**src/rtl/mem_stage_pkg.sv**
```systemverilog
// rtl/mem_stage_pkg.sv - shared widths and FSM encoding for the MEM stage
package mem_stage_pkg;

    localparam int DW_DEF      = 20;
    localparam int AW_DEF      = 20;
    localparam int RW_DEF      = 20;
    localparam int TIMEOUT_DEF = 15;

    typedef enum logic {
        ST_IDLE = 1'b0,
        ST_REQ  = 1'b1
    } state_t;

endpackage

```
**src/rtl/mem_wb_reg.sv**
```systemverilog
// rtl/mem_wb_reg.sv - MEM/WB pipeline register, loads a zeroed bubble while bubble=1
module mem_wb_reg
    import mem_stage_pkg::*;
#(
    parameter int DW = DW_DEF,
    parameter int RW = RW_DEF
) (
    input  logic          clk,
    input  logic          rst,
    input  logic          bubble,
    input  logic          regwrite,
    input  logic          memtoreg,
    input  logic [RW-1:0] write_destination,
    input  logic [DW-1:0] alu_output,
    input  logic [DW-1:0] mem_data,
    output logic          wb_regwrite,
    output logic          wb_memtoreg,
    output logic [RW-1:0] wb_write_destination,
    output logic [DW-1:0] wb_alu_output,
    output logic [DW-1:0] wb_mem_data
);

    always_ff @(posedge clk) begin
        if (rst || bubble) begin
            wb_regwrite          <= 1'b0;
            wb_memtoreg          <= 1'b0;
            wb_write_destination <= '0;
            wb_alu_output        <= '0;
            wb_mem_data          <= '0;
        end else begin
            wb_regwrite          <= regwrite;
            wb_memtoreg          <= memtoreg;
            wb_write_destination <= write_destination;
            wb_alu_output        <= alu_output;
            wb_mem_data          <= mem_data;
        end
    end

endmodule

```
**src/rtl/mem_stage.sv**
```systemverilog
// rtl/mem_stage.sv - MEM stage: data-memory FSM with timeout, next-PC resolve, MEM/WB drive
module mem_stage
    import mem_stage_pkg::*;
#(
    parameter int DW      = DW_DEF,
    parameter int AW      = AW_DEF,
    parameter int RW      = RW_DEF,
    parameter int TIMEOUT = TIMEOUT_DEF
) (
    input  logic          clk,
    input  logic          rst,
    input  logic [RW-1:0] write_destination,
    input  logic          zero_flaf,
    input  logic [DW-1:0] alu_output,
    input  logic [DW-1:0] result_shift_jump,
    input  logic [DW-1:0] result_adder_branch,
    input  logic [DW-1:0] read_data2,
    input  logic [DW-1:0] output_adder_increment_pc,
    input  logic          memwrite,
    input  logic          memread,
    input  logic          branch,
    input  logic          j,
    input  logic          jmem,
    input  logic          stw,
    input  logic          regwrite,
    output logic          dmem_req,
    output logic          dmem_we,
    output logic [AW-1:0] dmem_addr,
    output logic [DW-1:0] dmem_wdata,
    input  logic [DW-1:0] dmem_rdata,
    input  logic          dmem_ack,
    output logic          stall,
    output logic          pc_load,
    output logic [DW-1:0] pc_target,
    output logic          wb_regwrite,
    output logic          wb_memtoreg,
    output logic [RW-1:0] wb_write_destination,
    output logic [DW-1:0] wb_alu_output,
    output logic [DW-1:0] wb_mem_data,
    output logic          mem_err
);

    localparam int            CW   = $clog2(TIMEOUT + 1);
    localparam logic [CW-1:0] LAST = CW'(TIMEOUT - 1);

    state_t        state;
    logic [CW-1:0] cnt;
    logic          mem_op, illegal, in_req, ack_done, timed_out, retire, op_ok;

    assign mem_op    = memread | memwrite | jmem;
    assign illegal   = memwrite & (memread | jmem);
    assign in_req    = (state == ST_REQ);
    assign ack_done  = in_req & dmem_ack;
    // An ack on the final allowed cycle takes precedence over the abort.
    assign timed_out = in_req & ~dmem_ack & (cnt == LAST);
    assign retire    = ~rst & ((~in_req & ~mem_op) | ack_done | timed_out);
    assign stall     = ~rst & ~retire;
    assign op_ok     = retire & ~timed_out;

    always_comb begin
        pc_load   = 1'b0;
        pc_target = '0;
        if (op_ok) begin
            if (jmem) begin
                pc_load   = 1'b1;
                pc_target = dmem_rdata;
            end else if (j) begin
                pc_load   = 1'b1;
                pc_target = result_shift_jump;
            end else if (branch && zero_flaf) begin
                pc_load   = 1'b1;
                pc_target = result_adder_branch;
            end
        end
    end

    always_ff @(posedge clk) begin
        if (rst) begin
            state      <= ST_IDLE;
            cnt        <= '0;
            dmem_req   <= 1'b0;
            dmem_we    <= 1'b0;
            dmem_addr  <= '0;
            dmem_wdata <= '0;
            mem_err    <= 1'b0;
        end else begin
            case (state)
                ST_IDLE: begin
                    if (mem_op) begin
                        state      <= ST_REQ;
                        cnt        <= '0;
                        dmem_req   <= 1'b1;
                        dmem_we    <= memwrite & ~illegal;
                        dmem_addr  <= alu_output[AW-1:0];
                        dmem_wdata <= stw ? output_adder_increment_pc : read_data2;
                        if (illegal)
                            mem_err <= 1'b1;
                    end
                end
                ST_REQ: begin
                    if (ack_done || timed_out) begin
                        state      <= ST_IDLE;
                        cnt        <= '0;
                        dmem_req   <= 1'b0;
                        dmem_we    <= 1'b0;
                        dmem_addr  <= '0;
                        dmem_wdata <= '0;
                        if (timed_out)
                            mem_err <= 1'b1;
                    end else begin
                        cnt <= cnt + CW'(1);
                    end
                end
                default: state <= ST_IDLE;
            endcase
        end
    end

    mem_wb_reg #(.DW(DW), .RW(RW)) u_mem_wb (
        .clk                  (clk),
        .rst                  (rst),
        .bubble               (stall),
        .regwrite             (regwrite & ~timed_out),
        .memtoreg             (memread & ~jmem),
        .write_destination    (write_destination),
        .alu_output           (alu_output),
        .mem_data             (ack_done ? dmem_rdata : '0),
        .wb_regwrite          (wb_regwrite),
        .wb_memtoreg          (wb_memtoreg),
        .wb_write_destination (wb_write_destination),
        .wb_alu_output        (wb_alu_output),
        .wb_mem_data          (wb_mem_data)
    );

endmodule

```
**config.mk**
```make
export PLATFORM = asap7
export DESIGN_NAME = mem_stage
export DESIGN_NICKNAME = d
export VERILOG_FILES = /design/src/rtl/mem_stage_pkg.sv /design/src/rtl/mem_wb_reg.sv /design/src/rtl/mem_stage.sv
export SDC_FILE = /design/constraint.sdc
export NUM_CORES = 1
export LEC_CHECK = 0
export ABC_AREA = 0
export ABC_CLOCK_PERIOD_IN_PS = 493
export BUFFER_PORTS_ARGS = -buffer_cell BUFx2_ASAP7_75t_R
export CORE_ASPECT_RATIO = 1.75
export CORE_MARGIN = 1
export CORE_UTILIZATION = 35
export CORNER = WC
export DETAILED_ROUTE_END_ITERATION = 12
export GPL_TIMING_DRIVEN = 0
export PLACE_DENSITY = 0.74
export SLEW_MARGIN = 20
export SYNTH_ARGS = -nofsm -noshare
export SYNTH_HDL_FRONTEND = slang
export SYNTH_HIERARCHICAL = 1
export SYNTH_MINIMUM_KEEP_SIZE = 0
export SYNTH_SLANG_ARGS = --single-unit
export TNS_END_PERCENT = 100
```
**constraint.sdc**
```tcl
# times in ps, capacitances in fF
create_clock -name clk -period 493 [get_ports clk]
set_clock_uncertainty 20 [all_clocks]
set_input_delay 24.65 -clock clk [delete_from_list [all_inputs] [get_ports clk]]
set_output_delay 24.65 -clock clk [all_outputs]
set_load 5 [all_outputs]
```
==> key figures, run 1 <==
Finish
  • Area Growth Syn to Fin: 60.08%
  • Antenna cells: 0
  • Final Util: 0.5645
  • Fillers: 1026
  • Commonest non-fill, non-tap cell in the layout: BUFx2
  • Fraction of layout cells with a size suffix above 1: 0.6587
  • Design area: 122.1 sq um
  • Final net count: 1318
  • Commonest cells after routing, fill and taps aside: 574 x BUFx2, 114 x INVx1, 110 x DFFHQNx1

Placement
  • Dpl cell area: 100.6 sq um
  • # port buffers: 277
  • Hpwl dp: 1.724 mm
  • Routability cong.: 0.5295
  • Setup Slack @ Placement: -46.29 ps

Global routing
  • Global route overflow: 0
  • First-pass GRT wire length: 3.646 mm
  • Vias in the first global route: 7318
  • Pin count of the biggest net entering global routing: 18
  • Total GRT Usage: 0.1024

Floorplanning
  • IO Pins: 278
  • Rows: 72
  • Starting Density: 0.3526
  • Die X: 13.16 um
  • Core Region: 216.3 sq um
  • Die area: 283.2 sq um
  • Die Span Y: 21.53 um

Status
  • Failing checks: negative setup slack
  • Run status: finished with violations

Routing
  • Vias: 7596
  • Via density: 5.772
  • Total Routed Length: 2.471 mm
  • Iter 0 DRT Violations: 141
  • Drc violations: 0
  • TritonRoute pass-1 iters: 4
  • Routed length per instance: 1.878 um
  • Remaining antenna violation count: 0

Min path
  • Hold Path Stages: 5
  • Worst Hold Class: input port to register

Synthesis
  • Syn Std Cell Area: 76.25 sq um
  • Synthesized flop and latch total: 110
  • Seq/Total Area, Yosys: 0.4207
  • Synth unique cells: 25
  • Synth Instances: 639
  • Yosys top cell by area: DFFHQNx1
  • Post-synth net total: 790
  • Top cell type's share of synthesized area: 0.4207
  • YS warnings: 33
  • Leading post-synthesis cells by cell area: DFFHQNx1 42%, AND2x2 12%, INVx1 6.7%
  • Avg Cell Area, Syn: 0.1193 sq um

Setup path
  • Worst path buffer plus inverter count: 3
  • Worst Reg-to-Reg Cells: 8
  • Worst-path cell chain: INVx2, OR4x1, OA211x2, BUFx6f, OA211x2, BUFx6f
  • WP depth: 6
  • Crit-path slowest cell: DFFHQNx1
  • CP top delay family: compound AO/OA/AOI/OAI gates
  • CP Class: register to primary output
  • CP Launch Type: register
  • Max incr delay on CP: 112 ps
  • Worst Setup End Kind: primary output
  • WP data required: 448 ps
  • Crit path max fanout: 5
  • Arr. time, crit path: 515 ps

STA
  • Max frequency: 1787 MHz
  • Final Cycle Share: 1.135
  • Final WS setup: -66.47 ps
  • RSZ-0062 raised after global routing: yes
  • # setup viols final: 21
  • Slew Limit Headroom: 0.7092
  • Slew @ Worst Pin: 93.06 ps
  • Min Tclk post-route: 559.5 ps
  • Count of final hold-check violations: 0
  • Fin. max-slew vios: 0
  • Final hold slack: 8.085 ps

Power
  • LEAKAGE: 1689 nW
  • Power density cells: 4163 mW/mm^2
  • Overall power: 0.5081 mW
  • Peak VDD IR: 0.004244 V

Clock network
  • CTS max path bufs: 2
  • Clock sink total: 110
  • Clk root buf: BUFx4
  • H-tree depth: 3
  • TritonCTS buffer count: 9
  • Clk pin slew, worst setup/hold paths: 48 ps
  • Clk Latency, worst-skew pair: 100 ps
  • CTS tree: built

Run
  • Max-cap violation count: 0
==> state kept, by name, summed over array words and instances, names as in the netlist <==
register and flops:
dmem_addr 20, cnt 4, u_mem_wb/wb_write_destination 20, dmem_wdata 20
u_mem_wb/wb_mem_data 20, u_mem_wb/wb_alu_output 20, dmem_we 1, u_mem_wb/wb_memtoreg 1
u_mem_wb/wb_regwrite 1, mem_err 1, in_req 1, dmem_req 1
==> layout make-up <==
type | count | area [sq um] | area share
Buffer | 66 | 5.220 | 0.04276
Clock buffer | 14 | 2.056 | 0.01684
Clock inverter | 2 | 0.3937 | 0.003225
Inverter | 116 | 5.103 | 0.04181
Multi-Input combinational cell | 325 | 32.02 | 0.2623
Sequential cell | 110 | 32.08 | 0.2628
Tap cell | 144 | 4.199 | 0.03440
Timing Repair Buffer | 539 | 41.00 | 0.3359
==> final timing paths <==
path         slack, ps                  from                            endpoint
max reg2reg         27     in_req$_SDFF_PP0_               dmem_req$_SDFFE_PP0P_
min                  8         dmem_rdata[1]  u_mem_wb/wb_mem_data[1]$_SDFF_PP0_
max                -66   cnt[0]$_SDFFE_PP0P_                       pc_target[11]
min reg2reg         84  mem_err$_SDFFE_PP0P_                mem_err$_SDFFE_PP0P_
==> where the power goes <==
part,switching [mW],internal (mW)
sequential,0.00434,0.219
combinational,0.0709,0.0775
clock,0.0689,0.0655
==> synthesized netlist by cell type <==
cell type	n
AND4x1	22
OR2x2	3
OA31x2	1
INVx1	116
BUFx6f	3
BUFx3	19
OA211x2	23
AND2x2	108
AO221x1	20
AO32x1	20
NAND2x1	1
OR4x1	3
BUFx5	6
AO33x2	1
AO21x1	41
OAI21x1	2
OA21x2	5
NOR2x1	24
AND3x1	42
NOR2x2	1
OR3x1	2
DFFHQNx1	110
AO22x1	1
AND2x4	5
BUFx2	60
==> metrics by stage <==
step	setup TNS (ps)	std cells
global route	-1689	1316
global placement	-2952	1060
floorplan	0	639
CTS	-2081	1298
detailed placement	-2995	1060
finish	-1306	1316
==> logic make-up after synthesis <==
logic type | Yosys count | share of synthesized area
AOI/OAI and AO/OA | 114 | 0.1673
buffers and inverters | 204 | 0.1606
and+or+nand+nor | 211 | 0.2514
DFF | 110 | 0.4207
==> worst reg2reg max path, stage delays in order, from the launching register on <==
cell and delay [ps]:
DFFHQNx1 93, BUFx3 43, BUFx2 39, NOR2x1 22, OA31x2 59, OR2x2 48, BUFx2 53, AO32x1 44
BUFx2 27
==> metal layers <==
metal	wire [um]	vias up	global-route usage
M1	-	3088	-
M2	750	3828	0.1776
M3	1335	522	0.2386
M4	229	158	0.03891
M5	156	0	0.03955
M6	0	0	0
M7	0	-	0
==> what timing repair did <==
item | 4_1_cts | 5_1_grt
cloned | 0 | 2
hold buffers | 217 | 34
setup buffers | 6 | 3
pin swaps | 3 | 5
setup endpoints to repair | 84 | 52
endpoints found under the hold margin | 106 | 29
gates resized for setup | 65 | 9
Note: power is estimated with default switching activity, not from simulation.
==> inputs of run 2 (changes only) <==
--- a/config.mk
+++ b/config.mk
@@ -6,15 +6,16 @@
 export NUM_CORES = 1
 export LEC_CHECK = 0
 export ABC_AREA = 0
-export ABC_CLOCK_PERIOD_IN_PS = 493
+export ABC_CLOCK_PERIOD_IN_PS = 508
 export BUFFER_PORTS_ARGS = -buffer_cell BUFx2_ASAP7_75t_R
+export CAP_MARGIN = 20
 export CORE_ASPECT_RATIO = 1.75
 export CORE_MARGIN = 1
 export CORE_UTILIZATION = 35
 export CORNER = WC
 export DETAILED_ROUTE_END_ITERATION = 12
 export GPL_TIMING_DRIVEN = 0
-export PLACE_DENSITY = 0.74
+export PLACE_DENSITY = 0.76
 export SLEW_MARGIN = 20
 export SYNTH_ARGS = -nofsm -noshare
 export SYNTH_HDL_FRONTEND = slang
==> constraint.sdc (replaced) <==
# times in ps, capacitances in fF
create_clock -name clk -period 508 [get_ports clk]
set_clock_uncertainty 20 [all_clocks]
set_input_delay 25.4 -clock clk [delete_from_list [all_inputs] [get_ports clk]]
set_output_delay 25.4 -clock clk [all_outputs]
set_load 5 [all_outputs]
==> run 2 against run 1 <==
Effect of this change:
- critical path type unchanged
- largest cell class unchanged
- combinational power fell by 3%
- global-route usage rose by 0.14 points
- worst hold slack got worse by 1.0 ps
- the run still ends with negative setup slack unresolved
- die area unchanged
- first-iteration DRC count is 16% lower
- via count decreased by 0.14%
- sequential share of layout area rose by 0.073 points
==> key figures, run 2 (synthesized netlist as in run 1, its figures left out) <==
Routing
  • DR WL M3: 1.318 mm
  • M2 wire length: 736 um
  • Routed length per instance: 1.872 um
  • Total Routed Length: 2.454 mm
  • Iter 0 DRT Violations: 118
  • M4 wire len: 250 um
  • Via density: 5.786
  • Drc violations: 0
  • TritonRoute pass-1 iters: 4
  • Remaining antenna violation count: 0
  • Vias: 7585

STA
  • Slew Limit Headroom: 0.7179
  • Setup TNS: -994.7 ps
  • RSZ-0062 raised after global routing: yes
  • Count of final hold-check violations: 0
  • # setup viols final: 21
  • Min Tclk post-route: 560.9 ps
  • Slew @ Worst Pin: 90.29 ps
  • Fin. max-slew vios: 0
  • Final WS setup: -52.94 ps
  • Max frequency: 1783 MHz
  • Final Cycle Share: 1.104
  • Final hold slack: 7.080 ps

Setup path
  • Crit path max fanout: 5
  • Arr. time, crit path: 516 ps
  • Worst-path cell chain: OR2x2, OR4x1, OA211x2, BUFx6f, OA211x2, BUFx6f
  • WP data required: 463 ps
  • Crit-path slowest cell: DFFHQNx1
  • Worst Setup End Kind: primary output
  • Max incr delay on CP: 94 ps
  • CP Class: register to primary output
  • CP Launch Type: register

Power
  • Peak VDD IR: 0.003790 V
  • LEAKAGE: 1696 nW
  • Power density cells: 4087 mW/mm^2
  • Sw frac: 0.2827
  • Proportion of power drawn by combinational gates: 0.292
  • Clock Power Share: 0.271
  • Sw Pwr: 0.1407 mW
  • Pint: 0.3552 mW
  • Seq pwr share: 0.437

Finish
  • Area of the multi-input gates: 32.02 sq um
  • Antenna cells: 0
  • Register area: 32.08 sq um
  • Fillers: 1017
  • Fraction of layout cells with a size suffix above 1: 0.6555
  • Commonest cells after routing, fill and taps aside: 567 x BUFx2, 116 x INVx1, 110 x DFFHQNx1
  • Final Util: 0.5629
  • Commonest non-fill, non-tap cell in the layout: BUFx2
  • Final net count: 1313
  • Area Growth Syn to Fin: 59.64%

Run
  • Max-cap violation count: 0

Clock network
  • Clk root buf: BUFx4
  • H-tree depth: 3
  • TritonCTS buffer count: 9
  • Clk Latency, worst-skew pair: 101 ps
  • Clock sink total: 110
  • CTS tree: built
  • Clk pin slew, worst setup/hold paths: 47 ps
  • CTS max path bufs: 2

Placement
  • Hpwl dp: 1.731 mm
  • # port buffers: 277
  • Routability cong.: 0.5400

Floorplanning
  • Starting Density: 0.3526
  • Die area: 283.2 sq um
  • Core Region: 216.3 sq um
  • IO Pins: 278
  • Die Span Y: 21.53 um
  • Die X: 13.16 um
  • Rows: 72

Global routing
  • First-pass GRT wire length: 3.704 mm
  • Total GRT Usage: 0.1038
  • Vias in the first global route: 7662
  • Global route overflow: 0
  • Pin count of the biggest net entering global routing: 18

Status
  • Failing checks: negative setup slack
  • Run status: finished with violations

Min path
  • Worst Hold Class: input port to register
-- run 2: worst max-delay path: cells and delay by family, from the launching register on --
kind                   cells  cell delay, ps
buffers and inverters      2              73
AND/OR/NAND/NOR            2             109
flip-flops                 1              93
AO/OA/AOI/OAI              2             135
-- run 2: power by group through the flow --
stage / Sequential [mW] / Combinational [mW] / Clock (mW)
2_1_floorplan: 0.225 / 0.0778 / 0
3_3_place_gp: 0.226 / 0.116 / 0
3_5_place_dp: 0.226 / 0.116 / 0
4_1_cts: 0.217 / 0.142 / 0.137
5_1_grt: 0.218 / 0.151 / 0.143
6_report: 0.217 / 0.145 / 0.135
-- run 2: final timing paths --
check | start | end | slack, ps | depth (start not counted)
max reg2reg | cnt[1]$_SDFFE_PP0P_ | u_mem_wb/wb_write_destination[16]$_SDFF_PP0_ | 15 | 10
max | cnt[1]$_SDFFE_PP0P_ | pc_target[16] | -53 | 6
min | output_adder_increment_pc[3] | dmem_wdata[3]$_SDFFE_PP0P_ | 7 | 5
min reg2reg | mem_err$_SDFFE_PP0P_ | mem_err$_SDFFE_PP0P_ | 87 | 2
-- run 2: metrics by stage --
step           setup slack, ps  cells  power (mW)  instance area [sq um]
4_1_cts                 -93.76   1296      0.4959                  120.5
3_5_place_dp            -25.08   1060      0.3420                  100.6
2_1_floorplan            15.42    639      0.3031                  76.25
5_1_grt                 -76.16   1311      0.5122                  121.7
6_report                -52.94   1311      0.4976                  121.7
3_3_place_gp            -23.63   1060      0.3412                  100.6
-- run 2: final cells by class --
cell class	count	area share
Sequential cell	110	0.2635
Multi-Input combinational cell	325	0.2630
Tap cell	144	0.03450
Inverter	116	0.04168
Clock inverter	2	0.001557
Timing Repair Buffer	534	0.3350
Clock buffer	14	0.01761
Buffer	66	0.04312
-- run 2: metal layers --
layer / track usage / vias to the layer above / part of all wire
M6: 0 / 0 / 0
M1: - / 3078 / -
M4: 0.03891 / 167 / 0.10
M5: 0.04402 / 2 / 0.060
M7: 0 / - / 0
M3: 0.2421 / 553 / 0.54
M2: 0.1769 / 3785 / 0.30
-- run 2: timing repair --
action / in CTS / in global routing
hold buffers: 216 / 30
gates resized for setup: 63 / 12
pin swaps: 3 / 6
endpoints found under the setup margin: 82 / 36
setup buffers: 5 / 4
cloned: 0 / 2
endpoints found under the hold margin: 106 / 28
==> inputs of run 3 (changes only) <==
--- a/config.mk
+++ b/config.mk
@@ -16,6 +16,7 @@
 export DETAILED_ROUTE_END_ITERATION = 12
 export GPL_TIMING_DRIVEN = 0
 export PLACE_DENSITY = 0.76
+export SETUP_SLACK_MARGIN = 20.0
 export SLEW_MARGIN = 20
 export SYNTH_ARGS = -nofsm -noshare
 export SYNTH_HDL_FRONTEND = slang
==> run 3 against run 2 <==
Effect of this change:
- the run still ends with negative setup slack unresolved
- core utilization increased by 1.0 points
- clock power is 17% lower
- wire length grew 1.3%
- sequential power hardly changed
- first-iteration DRC count down 11%
- cell area up 1.8%
- die area unchanged
- critical endpoint is now pc_target[15]
- largest power group unchanged
==> key figures, run 3 (synthesized netlist as in run 1, its figures left out) <==
Routing
  • TritonRoute pass-1 iters: 4
  • M4 wire len: 227 um
  • Drc violations: 0
  • Routed length per instance: 1.920 um
  • Total Routed Length: 2.485 mm
  • M2 wire length: 775 um
  • DR WL M3: 1.298 mm
  • Iter 0 DRT Violations: 105
  • Remaining antenna violation count: 0
  • Via density: 5.906
  • Vias: 7642

Clock network
  • CTS max path bufs: 2
  • Clk pin slew, worst setup/hold paths: 50 ps
  • Clk Latency, worst-skew pair: 99 ps
  • Clk root buf: BUFx4
  • TritonCTS buffer count: 9
  • H-tree depth: 3
  • Clock sink total: 110
  • CTS tree: built

Placement
  • # port buffers: 277
  • Dpl cell area: 100.7 sq um
  • Setup Slack @ Placement: -6.146 ps
  • Hpwl dp: 1.698 mm
  • Routability cong.: 0.5661

Power
  • Overall power: 0.4814 mW
  • Peak VDD IR: 0.002821 V
  • Power density cells: 3885 mW/mm^2
  • LEAKAGE: 1767 nW

Floorplanning
  • IO Pins: 278
  • Starting Density: 0.3526
  • Die X: 13.16 um
  • Die Span Y: 21.53 um
  • Rows: 72
  • Die area: 283.2 sq um
  • Core Region: 216.3 sq um

Finish
  • Commonest cells after routing, fill and taps aside: 529 x BUFx2, 115 x INVx1, 110 x DFFHQNx1
  • Area Growth Syn to Fin: 62.49%
  • Antenna cells: 0
  • Final net count: 1296
  • Fraction of layout cells with a size suffix above 1: 0.6522
  • Fillers: 1008
  • Commonest non-fill, non-tap cell in the layout: BUFx2
  • Final Util: 0.5730
  • Design area: 123.9 sq um

Setup path
  • WP data required: 463 ps
  • Crit path max fanout: 5
  • CP Launch Type: register
  • CP Class: register to primary output
  • Arr. time, crit path: 533 ps
  • Worst Setup End Kind: primary output
  • Worst-path cell chain: BUFx6f, OR2x2, OR4x1, OA211x2, BUFx6f, OA211x2, BUFx6f
  • Max incr delay on CP: 89 ps
  • Most Frequent Cell on Critical Path: BUFx6f
  • Crit-path slowest cell: DFFHQNx1

STA
  • Count of final hold-check violations: 0
  • Final WS setup: -70.45 ps
  • Min Tclk post-route: 578.5 ps
  • # setup viols final: 63
  • Fin. max-slew vios: 0
  • Slew Limit Headroom: 0.7198
  • Final Cycle Share: 1.139
  • Slew @ Worst Pin: 89.65 ps
  • Max frequency: 1729 MHz
  • RSZ-0062 raised after global routing: yes

Run
  • Max-cap violation count: 0

Status
  • Run status: finished with violations
  • Failing checks: negative setup slack

Global routing
  • Pin count of the biggest net entering global routing: 19
  • Vias in the first global route: 7479
  • First-pass GRT wire length: 3.662 mm
  • Total GRT Usage: 0.1026
  • Global route overflow: 0

Min path
  • Worst Hold Class: input port to register
run 3: cell count changes in the layout (fill, tap and decap cells not counted), moves of 2 or more:
cell     change
AND2x4      +29
BUFx3        +7
AND2x2      -29
BUFx2       -38
BUFx5        -5
BUFx4f       +2
BUFx12f      +5
BUFx24       -2
BUFx6f      +11
run 3: power breakdown:
group          switching [mW]  internal (mW)  total [mW]
sequential            0.00433          0.213       0.217
clock                  0.0698         0.0418       0.112
combinational          0.0709         0.0800       0.152
total                   0.145          0.335       0.481
run 3: critical path, delay by kind of cell (launching register included):
family / cells / cell delay, ps
flip-flops: 1 / 89
AND/OR/NAND/NOR: 2 / 101
buffers and inverters: 3 / 106
AO/OA/AOI/OAI: 2 / 135
run 3: timing repair:
item	in CTS	in global routing
hold buffers	197	11
setup buffers	9	13
setup endpoints to repair	82	103
gates resized for setup	109	45
gates cloned	6	3
endpoints found under the hold margin	106	8
pin swaps	18	7
run 3: layout make-up:
type	count	area, sq um	share of cell area
plain buffers	69	6.182	0.04989
repair buffers	513	40.17	0.3242
clock inverters	4	0.8456	0.006825
inverters	116	5.118	0.04130
multi-input cells	326	33.96	0.2741
clock buffers	12	1.356	0.01094
flip-flops and latches	110	32.08	0.2589
well taps	144	4.199	0.03389
run 3: layer usage:
layer,GRT usage,share of wire,up-vias
M1,-,-,3045
M5,0.05066,0.074,2
M4,0.03102,0.091,162
M6,0,0,0
M3,0.2344,0.52,567
M2,0.1813,0.31,3866
M7,0,0,-
run 3: metrics by stage:
| stage | hold slack [ps] | cells | setup TNS, ps |
|---|---|---|---|
| 2_1_floorplan | 14.21 | 639 | 0 |
| 3_3_place_gp | 42.18 | 1060 | -313.0 |
| 3_5_place_dp | 42.40 | 1060 | -232.7 |
| 4_1_cts | 0.02098 | 1288 | -1688 |
| 5_1_grt | 0.01105 | 1294 | -2976 |
| 6_report | 4.328 | 1294 | -1728 |
run 3: path summary, 6_finish.rpt:
path | start | end | slack, ps | cells past startpoint
worst max-delay path | in_req$_SDFF_PP0_ | pc_target[15] | -70 | 7
worst min-delay path | output_adder_increment_pc[3] | dmem_wdata[3]$_SDFFE_PP0P_ | 4 | 5
worst max register to register | in_req$_SDFF_PP0_ | u_mem_wb/wb_write_destination[5]$_SDFF_PP0_ | -12 | 12
worst min register to register | mem_err$_SDFFE_PP0P_ | mem_err$_SDFFE_PP0P_ | 86 | 2
